<file path="src/rtl/arf_pkg.sv">
// Shared constants, state encoding and saturation helper for the arithmetic block family.
package arf_pkg;

  localparam int unsigned ARF_DATA_W      = 32;
  localparam int unsigned ARF_SHIFT_WIDTH = 8;
  localparam int unsigned ARF_APPROX_BITS = 8;
  localparam int unsigned ARF_CNT_W       = 6;

  typedef enum logic [1:0] {
    ST_IDLE = 2'd0,
    ST_RUN  = 2'd1,
    ST_DONE = 2'd2
  } div_state_e;

  // Largest representable result carrying the given sign.
  function automatic logic [ARF_DATA_W-1:0] sat_limit(input logic neg);
    return neg ? 32'h8000_0000 : 32'h7FFF_FFFF;
  endfunction

endpackage

</file>
<file path="src/rtl/div_step.sv">
// One radix-2 restoring division step: shift in a dividend bit, trial subtract, keep or restore.
module div_step
  import arf_pkg::*;
(
  input  logic [ARF_DATA_W-1:0] rem,
  input  logic                  dvd_bit,
  input  logic [ARF_DATA_W-1:0] dvs,
  output logic [ARF_DATA_W-1:0] rem_nxt_c,
  output logic                  q_bit_c
);

  logic [ARF_DATA_W:0] shifted;
  logic [ARF_DATA_W:0] trial;

  // Remainder stays below the divisor, so 33 bits hold the shifted value and the borrow.
  always_comb begin
    shifted   = {rem, dvd_bit};
    trial     = shifted - {1'b0, dvs};
    q_bit_c   = ~trial[ARF_DATA_W];
    rem_nxt_c = q_bit_c ? trial[ARF_DATA_W-1:0] : shifted[ARF_DATA_W-1:0];
  end

endmodule

</file>
<file path="src/rtl/div_seq.sv">
// Sequential signed fixed-point divider: out = trunc((in_0 << SHIFT_WIDTH) / in_1), saturated.
// Define ARF_APPROX_DIV_EN to skip the low APPROX_BITS quotient bits for a shorter run.
module div_seq
  import arf_pkg::*;
#(
  parameter int unsigned SHIFT_WIDTH = ARF_SHIFT_WIDTH,
  parameter int unsigned APPROX_BITS = ARF_APPROX_BITS
) (
  input  logic        clk,
  input  logic        rst_n,
  input  logic        in_valid,
  output logic        in_ready,
  input  logic [31:0] in_0,
  input  logic [31:0] in_1,
  output logic        out_valid,
  input  logic        out_ready,
  output logic [31:0] out,
  output logic        div_zero,
  output logic        busy
);

  localparam int unsigned N = ARF_DATA_W + SHIFT_WIDTH;
`ifdef ARF_APPROX_DIV_EN
  localparam bit APPROX_EN = 1'b1;
`else
  localparam bit APPROX_EN = 1'b0;
`endif
  localparam int unsigned SKIP  = APPROX_EN ? APPROX_BITS : 0;
  localparam int unsigned STEPS = N - SKIP;

  div_state_e            state;
  logic [ARF_CNT_W-1:0]  cnt;
  logic [N-1:0]          dvd;
  logic [N-1:0]          quot;
  logic [N-1:0]          quot_full;
  logic [ARF_DATA_W-1:0] dvs;
  logic [ARF_DATA_W-1:0] rem;
  logic [ARF_DATA_W-1:0] rem_nxt;
  logic                  q_bit;
  logic                  a_neg;
  logic                  res_neg;
  logic                  dvs_zero;
  logic [ARF_DATA_W-1:0] mag_a;
  logic [ARF_DATA_W-1:0] mag_b;
  logic [ARF_DATA_W-1:0] res;

  // Operand magnitudes; 0x80000000 maps to 2^31, which still fits unsigned.
  always_comb begin
    mag_a = in_0[31] ? 32'(-in_0) : in_0;
    mag_b = in_1[31] ? 32'(-in_1) : in_1;
  end

  div_step u_div_step (
    .rem       (rem),
    .dvd_bit   (dvd[N-1]),
    .dvs       (dvs),
    .rem_nxt_c (rem_nxt),
    .q_bit_c   (q_bit)
  );

  // Skipped low bits (approximate mode) read as zero; sign applied after saturation check.
  always_comb begin
    quot_full = quot << SKIP;
    res       = quot_full[ARF_DATA_W-1:0];
    if (dvs_zero) begin
      res = sat_limit(a_neg);
    end else if (!res_neg && (quot_full > N'(32'h7FFF_FFFF))) begin
      res = sat_limit(1'b0);
    end else if (res_neg && (quot_full > N'(32'h8000_0000))) begin
      res = sat_limit(1'b1);
    end else if (res_neg) begin
      res = 32'(-quot_full[ARF_DATA_W-1:0]);
    end
  end

  // Control FSM and datapath registers; result is latched on the first DONE cycle.
  always_ff @(posedge clk or negedge rst_n) begin
    if (!rst_n) begin
      state     <= ST_IDLE;
      cnt       <= '0;
      dvd       <= '0;
      quot      <= '0;
      dvs       <= '0;
      rem       <= '0;
      a_neg     <= 1'b0;
      res_neg   <= 1'b0;
      dvs_zero  <= 1'b0;
      in_ready  <= 1'b0;
      out_valid <= 1'b0;
      out       <= '0;
      div_zero  <= 1'b0;
      busy      <= 1'b0;
    end else begin
      case (state)
        ST_IDLE: begin
          in_ready <= 1'b1;
          if (in_valid && in_ready) begin
            dvd      <= N'(mag_a) << SHIFT_WIDTH;
            dvs      <= mag_b;
            rem      <= '0;
            quot     <= '0;
            cnt      <= '0;
            a_neg    <= in_0[31];
            res_neg  <= in_0[31] ^ in_1[31];
            dvs_zero <= (in_1 == '0);
            in_ready <= 1'b0;
            busy     <= 1'b1;
            state    <= ST_RUN;
          end
        end
        ST_RUN: begin
          // A zero divisor spends a single cycle here without stepping.
          if (!dvs_zero) begin
            dvd  <= dvd << 1;
            rem  <= rem_nxt;
            quot <= {quot[N-2:0], q_bit};
          end
          cnt <= cnt + ARF_CNT_W'(1);
          if (dvs_zero || (cnt == ARF_CNT_W'(STEPS - 1))) begin
            state <= ST_DONE;
          end
        end
        ST_DONE: begin
          if (!out_valid) begin
            out       <= res;
            div_zero  <= dvs_zero;
            out_valid <= 1'b1;
          end else if (out_ready) begin
            out_valid <= 1'b0;
            div_zero  <= 1'b0;
            busy      <= 1'b0;
            in_ready  <= 1'b1;
            state     <= ST_IDLE;
          end
        end
        default: begin
          state <= ST_IDLE;
        end
      endcase
    end
  end

endmodule

</file>
<file path="config.mk">
export PLATFORM = asap7
export DESIGN_NAME = div_seq
export DESIGN_NICKNAME = d
export VERILOG_FILES = /design/src/rtl/arf_pkg.sv /design/src/rtl/div_step.sv /design/src/rtl/div_seq.sv
export SDC_FILE = /design/constraint.sdc
export NUM_CORES = 1
export LEC_CHECK = 0
export BUFFER_PORTS_ARGS = -buffer_cell BUFx2_ASAP7_75t_R
export CAP_MARGIN = 0
export CELL_PAD_IN_SITES_DETAIL_PLACEMENT = 0
export CELL_PAD_IN_SITES_GLOBAL_PLACEMENT = 1
export CORE_ASPECT_RATIO = 0.7
export CORE_MARGIN = 1.2
export CORE_UTILIZATION = 50
export CORNER = BC
export CTS_CLUSTER_SIZE = 24
export DETAILED_ROUTE_END_ITERATION = 8
export MAX_ROUTING_LAYER = M5
export PLACE_DENSITY = 0.83
export SLEW_MARGIN = 15
export SYNTH_ARGS = -nofsm -noshare
export SYNTH_HDL_FRONTEND = slang
export SYNTH_SLANG_ARGS = --single-unit
</file>
<file path="constraint.sdc">
# times in ps, capacitances in fF
create_clock -name clk -period 850 [get_ports clk]
set_input_delay 127.5 -clock clk [delete_from_list [all_inputs] [get_ports clk]]
set_output_delay 127.5 -clock clk [all_outputs]
set_load 2 [all_outputs]
</file>
# Word level (Yosys, flattened, before mapping)
# Index checks and enable logic that the tools add are counted.
# W data, S select, Z words.
dict set report word_totals {
  register_bits 191
  wordCells 85
  out_inout_bits 36
  in_bits 68
}
dict set report classes {
  n_addsub 5
  bitwise 3
  reduce_logical 17
  n_lt_le_gt_ge 2
  mux 35
  n_eq_ne 9
}
# operator count
set ops {}
lappend ops {{$mux W32} 10}
lappend ops {{$mux W40} 4}
lappend ops {{$pmux W40 S2} 2}
lappend ops {{$neg A32 Y32} 3}
lappend ops {{$pmux W32 S2} 1}
lappend ops {{$gt A40 B31 Y1 const B} 1}
lappend ops {{$gt A40 B32 Y1 const B} 1}
lappend ops {{$sub A33 B32 Y33} 1}
lappend ops {{$logic_not A32 Y1} 1}
lappend ops {{$pmux W6 S2} 1}
lappend ops {{$ne A2 B2 Y1 const B} 5}
lappend ops {{$mux W1} 9}
lappend ops {{$mux W2} 4}
lappend ops {{$reduce_and A2 Y1} 4}
lappend ops {{$reduce_and A4 Y1} 2}
lappend ops {{$add A6 B1 Y6 const B} 1}
lappend ops {{$eq A6 B6 Y1 const B} 1}
lappend ops {{$mux W6} 1}
lappend ops {{$pmux W2 S3} 1}
lappend ops {{$reduce_and A3 Y1} 2}
lappend ops {{$pmux W1 S2} 2}
lappend ops {{$reduce_bool A2 Y1} 2}
lappend ops {{$logic_and A1 B1 Y1} 3}
lappend ops {{$eq A2 B1 Y1 const B} 1}
lappend ops {{7 further kinds} 8}

# Longest topological paths before layout
# Gate-level depths: netlist of run 1.
dict set report logic_depth {
  depth_word 5
  depth_mapped 14
  ltp_nobuf 12
}

# Hierarchy
# A second synthesis of run 1 with hierarchy kept.
dict set report unflattened {
  cells_unflattened 1560
  hier_area_um2 207.736
}
# module n_inst area_per_inst_um2 cells_per_inst seq_area_each_um2
set modules_own_cells {}
lappend modules_own_cells {div_seq 1 157.566 1104 69.372}
lappend modules_own_cells {div_step 1 50.170 456 0.000}

# Worst setup path before layout of run 1
# Ideal clock, no wire load.
dict set report synth_path {
  kind {input port to flip-flop}
  startpoint {input in_0[3]}
  endpoint {register dvd[39]}
  required_time_ps 834.9
  path_buffers 0
  stages 10
  slack_ps 386.2
  arrival_time_ps 448.7
  setup_ps 15.1
  path_cell_list {OR4x2 OR5x1 OR5x1 OR4x2 OR3x2 OR3x2 OR4x2 OR5x1 OA211x2 AOI21x1}
}
dict set report synth_via {
  elab_chain_len 4
}
# element line
set synth_rtl {}
lappend synth_rtl {{start, declared} div_seq.sv:13} ;# input logic [31:0] in_0,
lappend synth_rtl {{$neg A32 Y32} div_seq.sv:49} ;# mag_a = in_0[31] ? 32'(-in_0) : in_0;
lappend synth_rtl {{$mux W32} div_seq.sv:49}
lappend synth_rtl {{$mux W40} div_seq.sv:97} ;# if (in_valid && in_ready) begin
lappend synth_rtl {{$pmux W40 S2} div_seq.sv:94} ;# case (state)
lappend synth_rtl {{end signal, assigned} div_seq.sv:98} ;# dvd <= N'(mag_a) << SHIFT_WIDTH;
lappend synth_rtl {{end signal, assigned} div_seq.sv:114} ;# dvd <= dvd << 1;
lappend synth_rtl {{end, declared} div_seq.sv:33} ;# logic [N-1:0] dvd;
# No other way between the ends. The select of a mux whose other input is x is not followed.
# A chain may end at the register's enable or synchronous reset.

# Worst setup path in the final report of run 1
dict set report layout_path {
  startpoint {input in_0[2]}
  endpoint {register dvd[39]}
}
# Same word-level chain as after synthesis.

==> impl_results.md, run 1 <==
* Via count at 13145
* Number of distinct library cells after synthesis at 38
* Required time worst endpoint at 892 ps
* Post-DR vias/cell at 7.73
* Worst vdd rail ir drop at 4300 µV
* Final setup skew at 10.2 ps
* Maximum clock rate at 2.28 GHz
* Commonest cells after routing, fill and taps aside: DFFASRHQNx1_ASAP7_75t_R, TIEHIx1_ASAP7_75t_R, AO21x1_ASAP7_75t_R
* Synth Instances at 1346
* Syn avg cell area at 0.139 µm²
* Port Buf Inserts at 103
* TritonCTS clock tree: done
* Total of max-cap violations at 0
* Leakage at 0.118 µW
* Top cells by area, synth: DFFASRHQNx1_ASAP7_75t_R, XNOR2x2_ASAP7_75t_R, OA21x2_ASAP7_75t_R
* GRT overflow at 0
* Post-cts hold buffer count at 0
* Wire length per cell after detailed routing at 2.19 µm
* Top-area cell type share of the netlist area at 37.0%
* Post-synthesis instance area at 188 µm²
* Pins Over Slew Limit at 0
* Placed wire-length estimate at 2600 µm
* Class of the worst hold path: register to register
* Total GRT Usage at 12.5%
* Seq cells post-synth at 183
* Synthesis warning total at 1
* Post-CTS setup buffer count at 0
* Area growth from synthesis to final layout at 12.2%
* Slew at the pin with the worst max-slew slack at 256 ps
* Tmin final at 438 ps
* Number of clock buffers inserted by TritonCTS at 17
* Post-route core utilization at 57.2%
* Crit path launch type: primary input
* Number of antenna diodes at 0
* Aggregate routed wire length at 3720 µm
* Final setup violating endpoints at 0
* Clock Tree Root: BUFx8_ASAP7_75t_R
* Main flop type after synthesis: DFFASRHQNx1_ASAP7_75t_R
* Effective utilization at floorplan at 51.0%
* H-tree lvl count at 4
* Drt drc at 0
* Initial drt markers at 362
* Crit path max fanout at 6
* Endpoint arrival time on the critical path at 480 ps
* Final TNS setup at 0 ps
* Die boundary height at 18.6 µm
* Clock latency reported for the late side of the worst-skew pair at 64 ps
* Net count of the finished layout at 1638
* Tcrit/Tclk final at 51.5%
* Area leader, netlist: DFFASRHQNx1_ASAP7_75t_R
* Crit end category: register
* Fraction of final layout cells sized beyond drive strength 1 at 37.4%
* Pin count of the biggest net entering global routing at 115
* Place WS at 354 ps
* Number of global-route vias before repair at 11774
* Ratio of total power to cell area at 11700 nW/µm²
* Startpoint-to-endpoint class of the critical path: primary input to register
* Clock-pin slew of the registers on the worst-case setup and hold paths at 12 ps
* Wire length of the first global-routing pass at 5970 µm
* Setup repair after global routing missed its margin: false
* CTS-repair resized insts at 0
* Area of the placeable core at 368 µm²
* Row count at 59
* ANT nets after route at 0
* Async SR Flop Fraction at 100%
* Final Hold Fails at 0
* Die Footprint at 476 µm²
* Rel. slew slack at 19.9%
* Number of primary I/O pins at 104
* Worst setup slack after layout at 412 ps
* Total number of clock tree sinks at 183
* Total iterations of the first detailed-routing run at 4
* Horiz. Die Dim at 25.6 µm
* Status: complete, no violations
* Final weighted congestion of routability-driven global placement at 0.637
* Sequential-to-total area share from yosys stat at 37.0%
* Largest buffer count on any clock path at 2
==> layout make-up <==
cell class              count  area, µm²
flip-flops and latches    183       69.4
multi-input cells         954        107
clock buffers              17       5.31
repair buffers            105       7.77
clock inverters            15       4.39
well taps                 118       3.44
inverters                 125       5.47
fillers                  1941        158
tie cells                 183       8.00
==> through the flow <==
step	instance area, µm²	hold slack (ps)	cells	power (µW)
floorplan	196	36.2	1528	1950
global placement	201	37.8	1668	2080
detailed placement	201	38.0	1668	2090
CTS	211	38.2	1700	2460
global route	211	39.9	1700	2550
finish	211	38.3	1700	2460
==> path summary, 6_finish.rpt <==
kind	slack, ps	from	cells after the start	end
max	412	in_0[2]	11	dvd[39]
min	38	dvd[20]	1	dvd[20]
max reg2reg	414	state[0]	6	rem[31]
min reg2reg	38	dvd[20]	1	dvd[20]
max in group asynchronous	633	rst_n	2	rem[6]
min in group asynchronous	74	rst_n	1	out[15]
==> registers in the layout (all words and copies together), names as in the netlist, 2 cells and up <==
signal  flops
state       2
dvd        32
dvs        32
quot       40
out        32
cnt         6
rem        32
==> synthesized netlist by cell type (all sizes together), types with 27 or more instances <==
| master | count |
|---|---|
| OAI22 | 40 |
| AND2 | 91 |
| OA211 | 34 |
| DFFASRHQN | 183 |
| INV | 125 |
| OR3 | 45 |
| XOR2 | 55 |
| OA21 | 116 |
| NAND2 | 59 |
| BUF | 83 |
| AO21 | 133 |
| AND3 | 53 |
| OR2 | 27 |
| AO32 | 35 |
| XNOR2 | 95 |
==> power breakdown <==
part,leakage [µW],internal (µW),total [µW],switching [µW]
Combinational,0.0899,781,1460,682
Clock,0.00705,200,369,170
Sequential,0.0207,479,625,147
Total,0.118,1460,2460,998
==> per-layer routing <==
layer,track usage (%),vias to the layer above,part of all wire [%],wire [µm]
M1,-,4941,-,-
M2,24.5,7473,42,1560
M3,18.1,644,47,1750
M4,2.63,87,9.3,346
M5,1.64,0,1.9,70
M6,-,0,0,0
M7,-,-,0,0
==> worst max-delay path, stage by stage <==
cell                 delay, ps
BUFx2_ASAP7_75t_R           14
OR4x2_ASAP7_75t_R           37
OR5x1_ASAP7_75t_R           45
OR5x1_ASAP7_75t_R           48
OR4x2_ASAP7_75t_R           39
OR3x2_ASAP7_75t_R           28
OR3x2_ASAP7_75t_R           31
OR4x2_ASAP7_75t_R           36
OR5x1_ASAP7_75t_R           32
OA211x2_ASAP7_75t_R         29
AOI21x1_ASAP7_75t_R         10
==> cells by family (layout without fill, tap and decap cells) <==
kind of cell             Yosys count  count (layout)  synth area share (%)
AO/OA/AOI/OAI                    442             442                  25.8
other                              1             183                0.0233
flip-flops                       183             183                  37.0
XOR/XNOR                         150             150                  12.8
AND/OR/NAND/NOR                  343             343                  16.9
adder cells (fa/ha/maj)           19              19                  1.37
buffers and inverters            208             262                  6.14
Note: power is estimated with default switching activity, not from simulation.
==> run 2, diff against run 1 <==
--- a/config.mk
+++ b/config.mk
@@ -5,6 +5,7 @@
 export SDC_FILE = /design/constraint.sdc
 export NUM_CORES = 1
 export LEC_CHECK = 0
+export ABC_AREA = 1
 export BUFFER_PORTS_ARGS = -buffer_cell BUFx2_ASAP7_75t_R
 export CAP_MARGIN = 0
 export CELL_PAD_IN_SITES_DETAIL_PLACEMENT = 0
@@ -16,7 +17,7 @@
 export CTS_CLUSTER_SIZE = 24
 export DETAILED_ROUTE_END_ITERATION = 8
 export MAX_ROUTING_LAYER = M5
-export PLACE_DENSITY = 0.83
+export PLACE_DENSITY = 0.84
 export SLEW_MARGIN = 15
 export SYNTH_ARGS = -nofsm -noshare
 export SYNTH_HDL_FRONTEND = slang
==> constraint.sdc (replaced) <==
# times in ps, capacitances in fF
create_clock -name clk -period 439 [get_ports clk]
set_input_delay 65.85 -clock clk [delete_from_list [all_inputs] [get_ports clk]]
set_output_delay 65.85 -clock clk [all_outputs]
set_load 2 [all_outputs]
==> run 2 against run 1 <==
Effect of this change:
- setup slack got worse by 330 ps
- non-clock buffer count rose by 12
- clock skew increased by 0.84 ps
- clock power up 91%
- largest power group unchanged
- largest cell class unchanged
==> impl_results.md, run 2 <==
* Status: complete, no violations
* Clock Tree Root: BUFx8_ASAP7_75t_R
* Number of antenna diodes at 0
* Total GRT Usage at 12.9%
* CTS-repair resized insts at 0
* Clock-pin slew of the registers on the worst-case setup and hold paths at 11 ps
* RR Startpoint: dvd[39]
* Final Instance Area at 231 µm²
* Number of distinct library cells after synthesis at 38
* Flip-flop count of the largest register, all copies and words added at 40
* Number of primary I/O pins at 104
* Crit path max fanout at 10
* Top-area cell type share of the netlist area at 33.7%
* Routed length on M2 at 1940 µm
* Final setup violating endpoints at 0
* Final TNS setup at 0 ps
* Simple-Gate Fraction of Synth Area at 22.3%
* Post-cts hold buffer count at 0
* Register with the most flip-flops: quot
* Area growth from synthesis to final layout at 12.0%
* Final weighted congestion of routability-driven global placement at 0.633
* Syn avg cell area at 0.130 µm²
* Port Buf Inserts at 103
* Rel. slew slack at 35.5%
* Final setup skew at 11.1 ps
* Dominant combinational cell family by area after synthesis: compound AO/OA/AOI/OAI gates
* Tmin final at 361 ps
* Die boundary height at 19.4 µm
* Total number of clock tree sinks at 183
* Share of the synthesized area in compound gates (AO/OA/AOI/OAI) at 26.2%
* Top cells by area, synth: DFFASRHQNx1_ASAP7_75t_R, OAI21x1_ASAP7_75t_R, NAND2x1_ASAP7_75t_R
* Largest buffer count on any clock path at 2
* Number of global-route vias before repair at 12783
* Maximum clock rate at 2.77 GHz
* Die Footprint at 517 µm²
* Crit end category: register
* H-tree lvl count at 4
* Class of the worst hold path: primary input to register
* Placement Cell Area at 222 µm²
* Worst vdd rail ir drop at 9110 µV
* Min-Delay Startpoint: in_1[0]
* Drt drc at 0
* Area leader, netlist: DFFASRHQNx1_ASAP7_75t_R
* Post-CTS setup buffer count at 0
* Horiz. Die Dim at 26.7 µm
* M3 routed wirelength at 1780 µm
* Tcrit/Tclk final at 82.2%
* Ratio of total power to cell area at 23900 nW/µm²
* Pin count of the biggest net entering global routing at 88
* Aggregate routed wire length at 4210 µm
* Effective utilization at floorplan at 50.9%
* Row count at 62
* Worst hold slack at 18.6 ps
* Clock latency reported for the late side of the worst-skew pair at 66 ps
* Via count at 14335
* Area of the placeable core at 405 µm²
* Seq cells post-synth at 183
* ANT nets after route at 0
* Area share of fa/ha/maj cells after synthesis at 0.290%
* Initial drt markers at 408
* Wire length per cell after detailed routing at 2.12 µm
* Endpoint arrival time on the critical path at 403 ps
* Crit path launch type: register
* Async SR Flop Fraction at 100%
* Pins Over Slew Limit at 0
* Startpoint-to-endpoint class of the critical path: register to register
* Post-synthesis instance area at 206 µm²
* Commonest cells after routing, fill and taps aside: INVx1_ASAP7_75t_R, DFFASRHQNx1_ASAP7_75t_R, TIEHIx1_ASAP7_75t_R
* Wire length of the first global-routing pass at 6650 µm
* Fraction of final layout cells sized beyond drive strength 1 at 22.7%
* Total M4 wirelength after detailed routing at 410 µm
* Leakage at 0.119 µW
* Area share of xor/xnor cells in the synthesized design at 9.59%
* Final Hold Fails at 0
* Placed wire-length estimate at 3190 µm
* Synth Instances at 1589
* Number of clock buffers inserted by TritonCTS at 17
* Leading post-synthesis cells by instance count: INVx1_ASAP7_75t_R, DFFASRHQNx1_ASAP7_75t_R, NAND2x1_ASAP7_75t_R, NOR2x1_ASAP7_75t_R, OAI21x1_ASAP7_75t_R
* Main flop type after synthesis: DFFASRHQNx1_ASAP7_75t_R
* Net count of the finished layout at 1916
* Most common cell after layout, fill and taps aside: INVx1_ASAP7_75t_R
* Slew at the pin with the worst max-slew slack at 206 ps
* Total of max-cap violations at 0
* Synthesis warning total at 1
* Setup repair after global routing missed its margin: false
* Required time worst endpoint at 482 ps
* Origin of the worst setup path: dvd[39]
* Sequential-to-total area share from yosys stat at 33.7%
* GRT overflow at 0
* Total iterations of the first detailed-routing run at 4
* TritonCTS clock tree: done
* Most frequent cell after synthesis: INVx1_ASAP7_75t_R
* Post-DR vias/cell at 7.23
[run 2: through the flow]
step	util, %	std cells	power (µW)	worst slack, ps
floorplan	-	1771	4410	155
global placement	54.7	1952	4780	97.2
detailed placement	54.7	1952	4810	92.2
CTS	57.0	1984	5510	86.1
global route	57.0	1984	5720	68.4
finish	57.0	1984	5510	78.4
[run 2: kinds of logic after synthesis]
kind of cell               after synthesis
DFF                                    183
other                                    1
adders and majority gates                4
xor gates and xnor gates               123
and+or+nand+nor                        484
buffers and inverters                  317
AOI/OAI and AO/OA                      477
[run 2: worst paths after layout]
| kind | slack (ps) | end | depth (start not counted) |
|---|---|---|---|
| max in group asynchronous | 314 | rem[13] | 2 |
| worst min register to register | 38 | quot[31] | 1 |
| worst min-delay path | 19 | dvs[0] | 2 |
| worst max register to register | 78 | rem[28] | 13 |
| min in group asynchronous | 24 | out[16] | 1 |
| worst max-delay path | 78 | rem[28] | 13 |
[run 2: worst max-delay path: stages (launching register included)]
cell,delay [ps]
DFFASRHQNx1_ASAP7_75t_R,44
INVx1_ASAP7_75t_R,17
NOR2x1_ASAP7_75t_R,15
FAx1_ASAP7_75t_R,28
NAND2x1_ASAP7_75t_R,11
AOI21x1_ASAP7_75t_R,17
NAND2x1_ASAP7_75t_R,13
AOI21x1_ASAP7_75t_R,15
OAI21x1_ASAP7_75t_R,22
AO21x1_ASAP7_75t_R,45
NAND2x2_ASAP7_75t_R,43
BUFx3_ASAP7_75t_R,32
NOR2x1_ASAP7_75t_R,15
OAI21x1_ASAP7_75t_R,11
[run 2: layout make-up]
type	count	area [µm²]
clock buffers	17	5.31
inverters	257	11.3
repair buffers	117	9.00
flip-flops and latches	183	69.4
well taps	124	3.62
fillers	2206	174
tie cells	183	8.00
multi-input cells	1088	120
clock inverters	15	3.82
[run 2: per-layer routing]
metal	vias up	share of wire, %	GRT usage (%)
M1	5467	-	-
M2	8015	46	27.9
M3	772	42	16.7
M4	81	9.7	2.64
M5	0	1.9	1.81
M6	0	0	-
M7	-	0	-
[run 2: report_power, final]
group / internal [µW] / switching (µW) / total (µW)
logic: 1540 / 2120 / 3660
clock network: 381 / 322 / 703
registers: 921 / 232 / 1150
==> run 3, diff against run 2 <==
--- a/config.mk
+++ b/config.mk
@@ -12,12 +12,12 @@
 export CELL_PAD_IN_SITES_GLOBAL_PLACEMENT = 1
 export CORE_ASPECT_RATIO = 0.7
 export CORE_MARGIN = 1.2
-export CORE_UTILIZATION = 50
+export CORE_UTILIZATION = 45
 export CORNER = BC
 export CTS_CLUSTER_SIZE = 24
 export DETAILED_ROUTE_END_ITERATION = 8
 export MAX_ROUTING_LAYER = M5
-export PLACE_DENSITY = 0.84
+export PLACE_DENSITY = 0.8
 export SLEW_MARGIN = 15
 export SYNTH_ARGS = -nofsm -noshare
 export SYNTH_HDL_FRONTEND = slang
==> constraint.sdc (replaced) <==
# times in ps, capacitances in fF
create_clock -name clk -period 296 [get_ports clk]
set_input_delay 44.4 -clock clk [delete_from_list [all_inputs] [get_ports clk]]
set_output_delay 44.4 -clock clk [all_outputs]
set_load 2 [all_outputs]
==> run 3 against run 2 <==
Effect of this change:
- critical path depth did not move
- critical endpoint is now rem[19]
- setup slack got worse by 71 ps
- total power rose by 51%
- hold slack got worse by 14 ps
- critical path type unchanged
- first-iteration DRC count fell by 16%
- die area rose by 9.9%
- flip-flop and latch count did not move
- utilization fell by 4.5 points
- register-to-register slack got worse by 71 ps
- routed wire length rose by 4.7%
==> impl_results.md, run 3 (synthesis results as in run 2) <==
* Tcrit/Tclk final at 97.4%
* Post-DR vias/cell at 7.02
* Clock-pin slew of the registers on the worst-case setup and hold paths at 11 ps
* Place WS at 5.90 ps
* TritonCTS clock tree: done
* Wire length per cell after detailed routing at 2.13 µm
* H-tree lvl count at 4
* Initial drt markers at 343
* Placed wire-length estimate at 3410 µm
* Number of primary I/O pins at 104
* Drt drc at 0
* Via count at 14534
* CP Capture Point: rem[19]
* Final Hold Fails at 0
* Global Route M3 Usage at 16.0%
* GRT busiest layer: M2
* Slack of the worst reg-to-reg path at 8 ps
* Post-placement cell count at 2028
* Crit path launch type: register
* Leakage at 0.124 µW
* Aggregate routed wire length at 4410 µm
* Most common cell after layout, fill and taps aside: INVx1_ASAP7_75t_R
* Total number of clock tree sinks at 183
* Capturing point of the worst reg2reg path: rem[19]
* Net count of the finished layout at 1962
* Crit end category: register
* Post-route core utilization at 52.5%
* Row count at 65
* Placement Cell Area at 226 µm²
* Count of placed standard cells in the final layout, fillers left out at 2069
* Status: complete, no violations
* RR Startpoint: dvd[39]
* Setup repair after global routing missed its margin: true
* Total of max-cap violations at 0
* Endpoint arrival time on the critical path at 334 ps
* Number of antenna diodes at 0
* GRT overflow at 0
* Area of the placeable core at 447 µm²
* Required time worst endpoint at 341 ps
* Fraction of final layout cells sized beyond drive strength 1 at 24.8%
* Tmin final at 288 ps
* Startpoint-to-endpoint class of the critical path: register to register
* Maximum clock rate at 3.47 GHz
* Die boundary height at 20.3 µm
* Total GRT Usage at 12.3%
* Final weighted congestion of routability-driven global placement at 0.650
* Crit path max fanout at 17
* Final setup violating endpoints at 0
* Effective utilization at floorplan at 46.0%
* Flip-flop count of the largest register, all copies and words added at 40
* M4 usage in global routing at 2.34%
* Class of the worst hold path: primary input to register
* Wire length of the first global-routing pass at 6890 µm
* Final Instance Area at 235 µm²
* Register with the most flip-flops: quot
* Worst hold slack at 4.90 ps
* Area growth from synthesis to final layout at 14.0%
* M2 usage in global routing at 26.5%
* Worst setup slack after layout at 7.81 ps
* Rel. slew slack at 52.1%
* Number of global-route vias before repair at 12883
* Die Footprint at 568 µm²
* Port Buf Inserts at 103
* Slew at the pin with the worst max-slew slack at 153 ps
* Clock latency reported for the late side of the worst-skew pair at 62 ps
* Worst hold path cell count at 3
* Largest buffer count on any clock path at 2
* Final setup skew at 6.55 ps
* Ratio of total power to cell area at 35400 nW/µm²
* ANT nets after route at 0
* Number of clock buffers inserted by TritonCTS at 17
* Origin of the worst setup path: dvd[39]
* Commonest cells after routing, fill and taps aside: INVx1_ASAP7_75t_R, DFFASRHQNx1_ASAP7_75t_R, TIEHIx1_ASAP7_75t_R
* Worst Reg-to-Reg Cells at 13
* Worst vdd rail ir drop at 11000 µV
* Clock Tree Root: BUFx8_ASAP7_75t_R
* Pins Over Slew Limit at 0
* Total iterations of the first detailed-routing run at 4
* Horiz. Die Dim at 28.0 µm
* Pin count of the biggest net entering global routing at 65
-- run 3: changes by cell type in the layout (fill, tap and decap cells not counted), sizes merged --
cell / before / now
BUF: 134 / 182
INV: 262 / 267
CKINVDC: 10 / 3
-- run 3: final cells by class --
| type | count | area (µm²) |
|---|---|---|
| Timing Repair Buffer | 163 | 13.4 |
| Clock buffer | 19 | 5.61 |
| Tap cell | 163 | 4.75 |
| Sequential cell | 183 | 69.4 |
| Tie cell | 183 | 8.00 |
| Inverter | 257 | 11.3 |
| Fill cell | 2407 | 213 |
| Clock inverter | 13 | 2.01 |
| Multi-Input combinational cell | 1088 | 120 |
-- run 3: where the power goes --
part,total [µW],switching [µW],internal [µW]
Combinational,5600,3220,2380
Clock,1030,447,578
Sequential,1690,322,1370
-- run 3: worst min-delay path by stage --
stage	end	slack [ps]	from
4_1_cts	dvd[24]	0.5	in_0[16]
3_5_place_dp	dvd[34]	38	dvd[34]
5_1_grt	dvd[24]	3	in_0[16]
3_3_place_gp	quot[39]	38	quot[39]
6_report	dvd[24]	5	in_0[16]
2_1_floorplan	a_neg	27	rst_n
-- run 3: critical path: stages, from the launching register on --
cell                     delay (ps)
DFFASRHQNx1_ASAP7_75t_R          45
INVx2_ASAP7_75t_R                12
NOR2x1_ASAP7_75t_R               13
FAx1_ASAP7_75t_R                 27
NAND2x1_ASAP7_75t_R              11
AOI21x1_ASAP7_75t_R              16
NAND2x1_ASAP7_75t_R              13
AOI21x1_ASAP7_75t_R              15
OAI21x1_ASAP7_75t_R              22
AO21x2_ASAP7_75t_R               29
NAND2x2_ASAP7_75t_R              10
BUFx10_ASAP7_75t_R               23
NOR2x1_ASAP7_75t_R               16
OAI21x1_ASAP7_75t_R              11
-- run 3: what timing repair did --
item | CTS | global route
endpoints found under the setup margin | 3 | 19
pin swaps | 2 | 4
resized for setup | 4 | 1
hold endpoints to repair | 11 | 0
cloned | 0 | 0
hold buffers | 7 | 0
setup buffers | 0 | 2
-- run 3: stage by stage --
stage,setup TNS [ps],power (µW)
after CTS,0,8300
final,0,8310
after detailed placement,0,7250
after global placement,0,7220
after floorplan,0,6540
after global routing,-17.1,8630
-- run 3: per-layer routing --
metal / up-vias / wire length [µm] / part of all wire (%)
M1: 5559 / - / -
M2: 8086 / 2030 / 46
M3: 806 / 1860 / 42
M4: 83 / 432 / 9.8
M5: 0 / 88 / 2.0
M6: 0 / 0 / 0
M7: - / 0 / 0
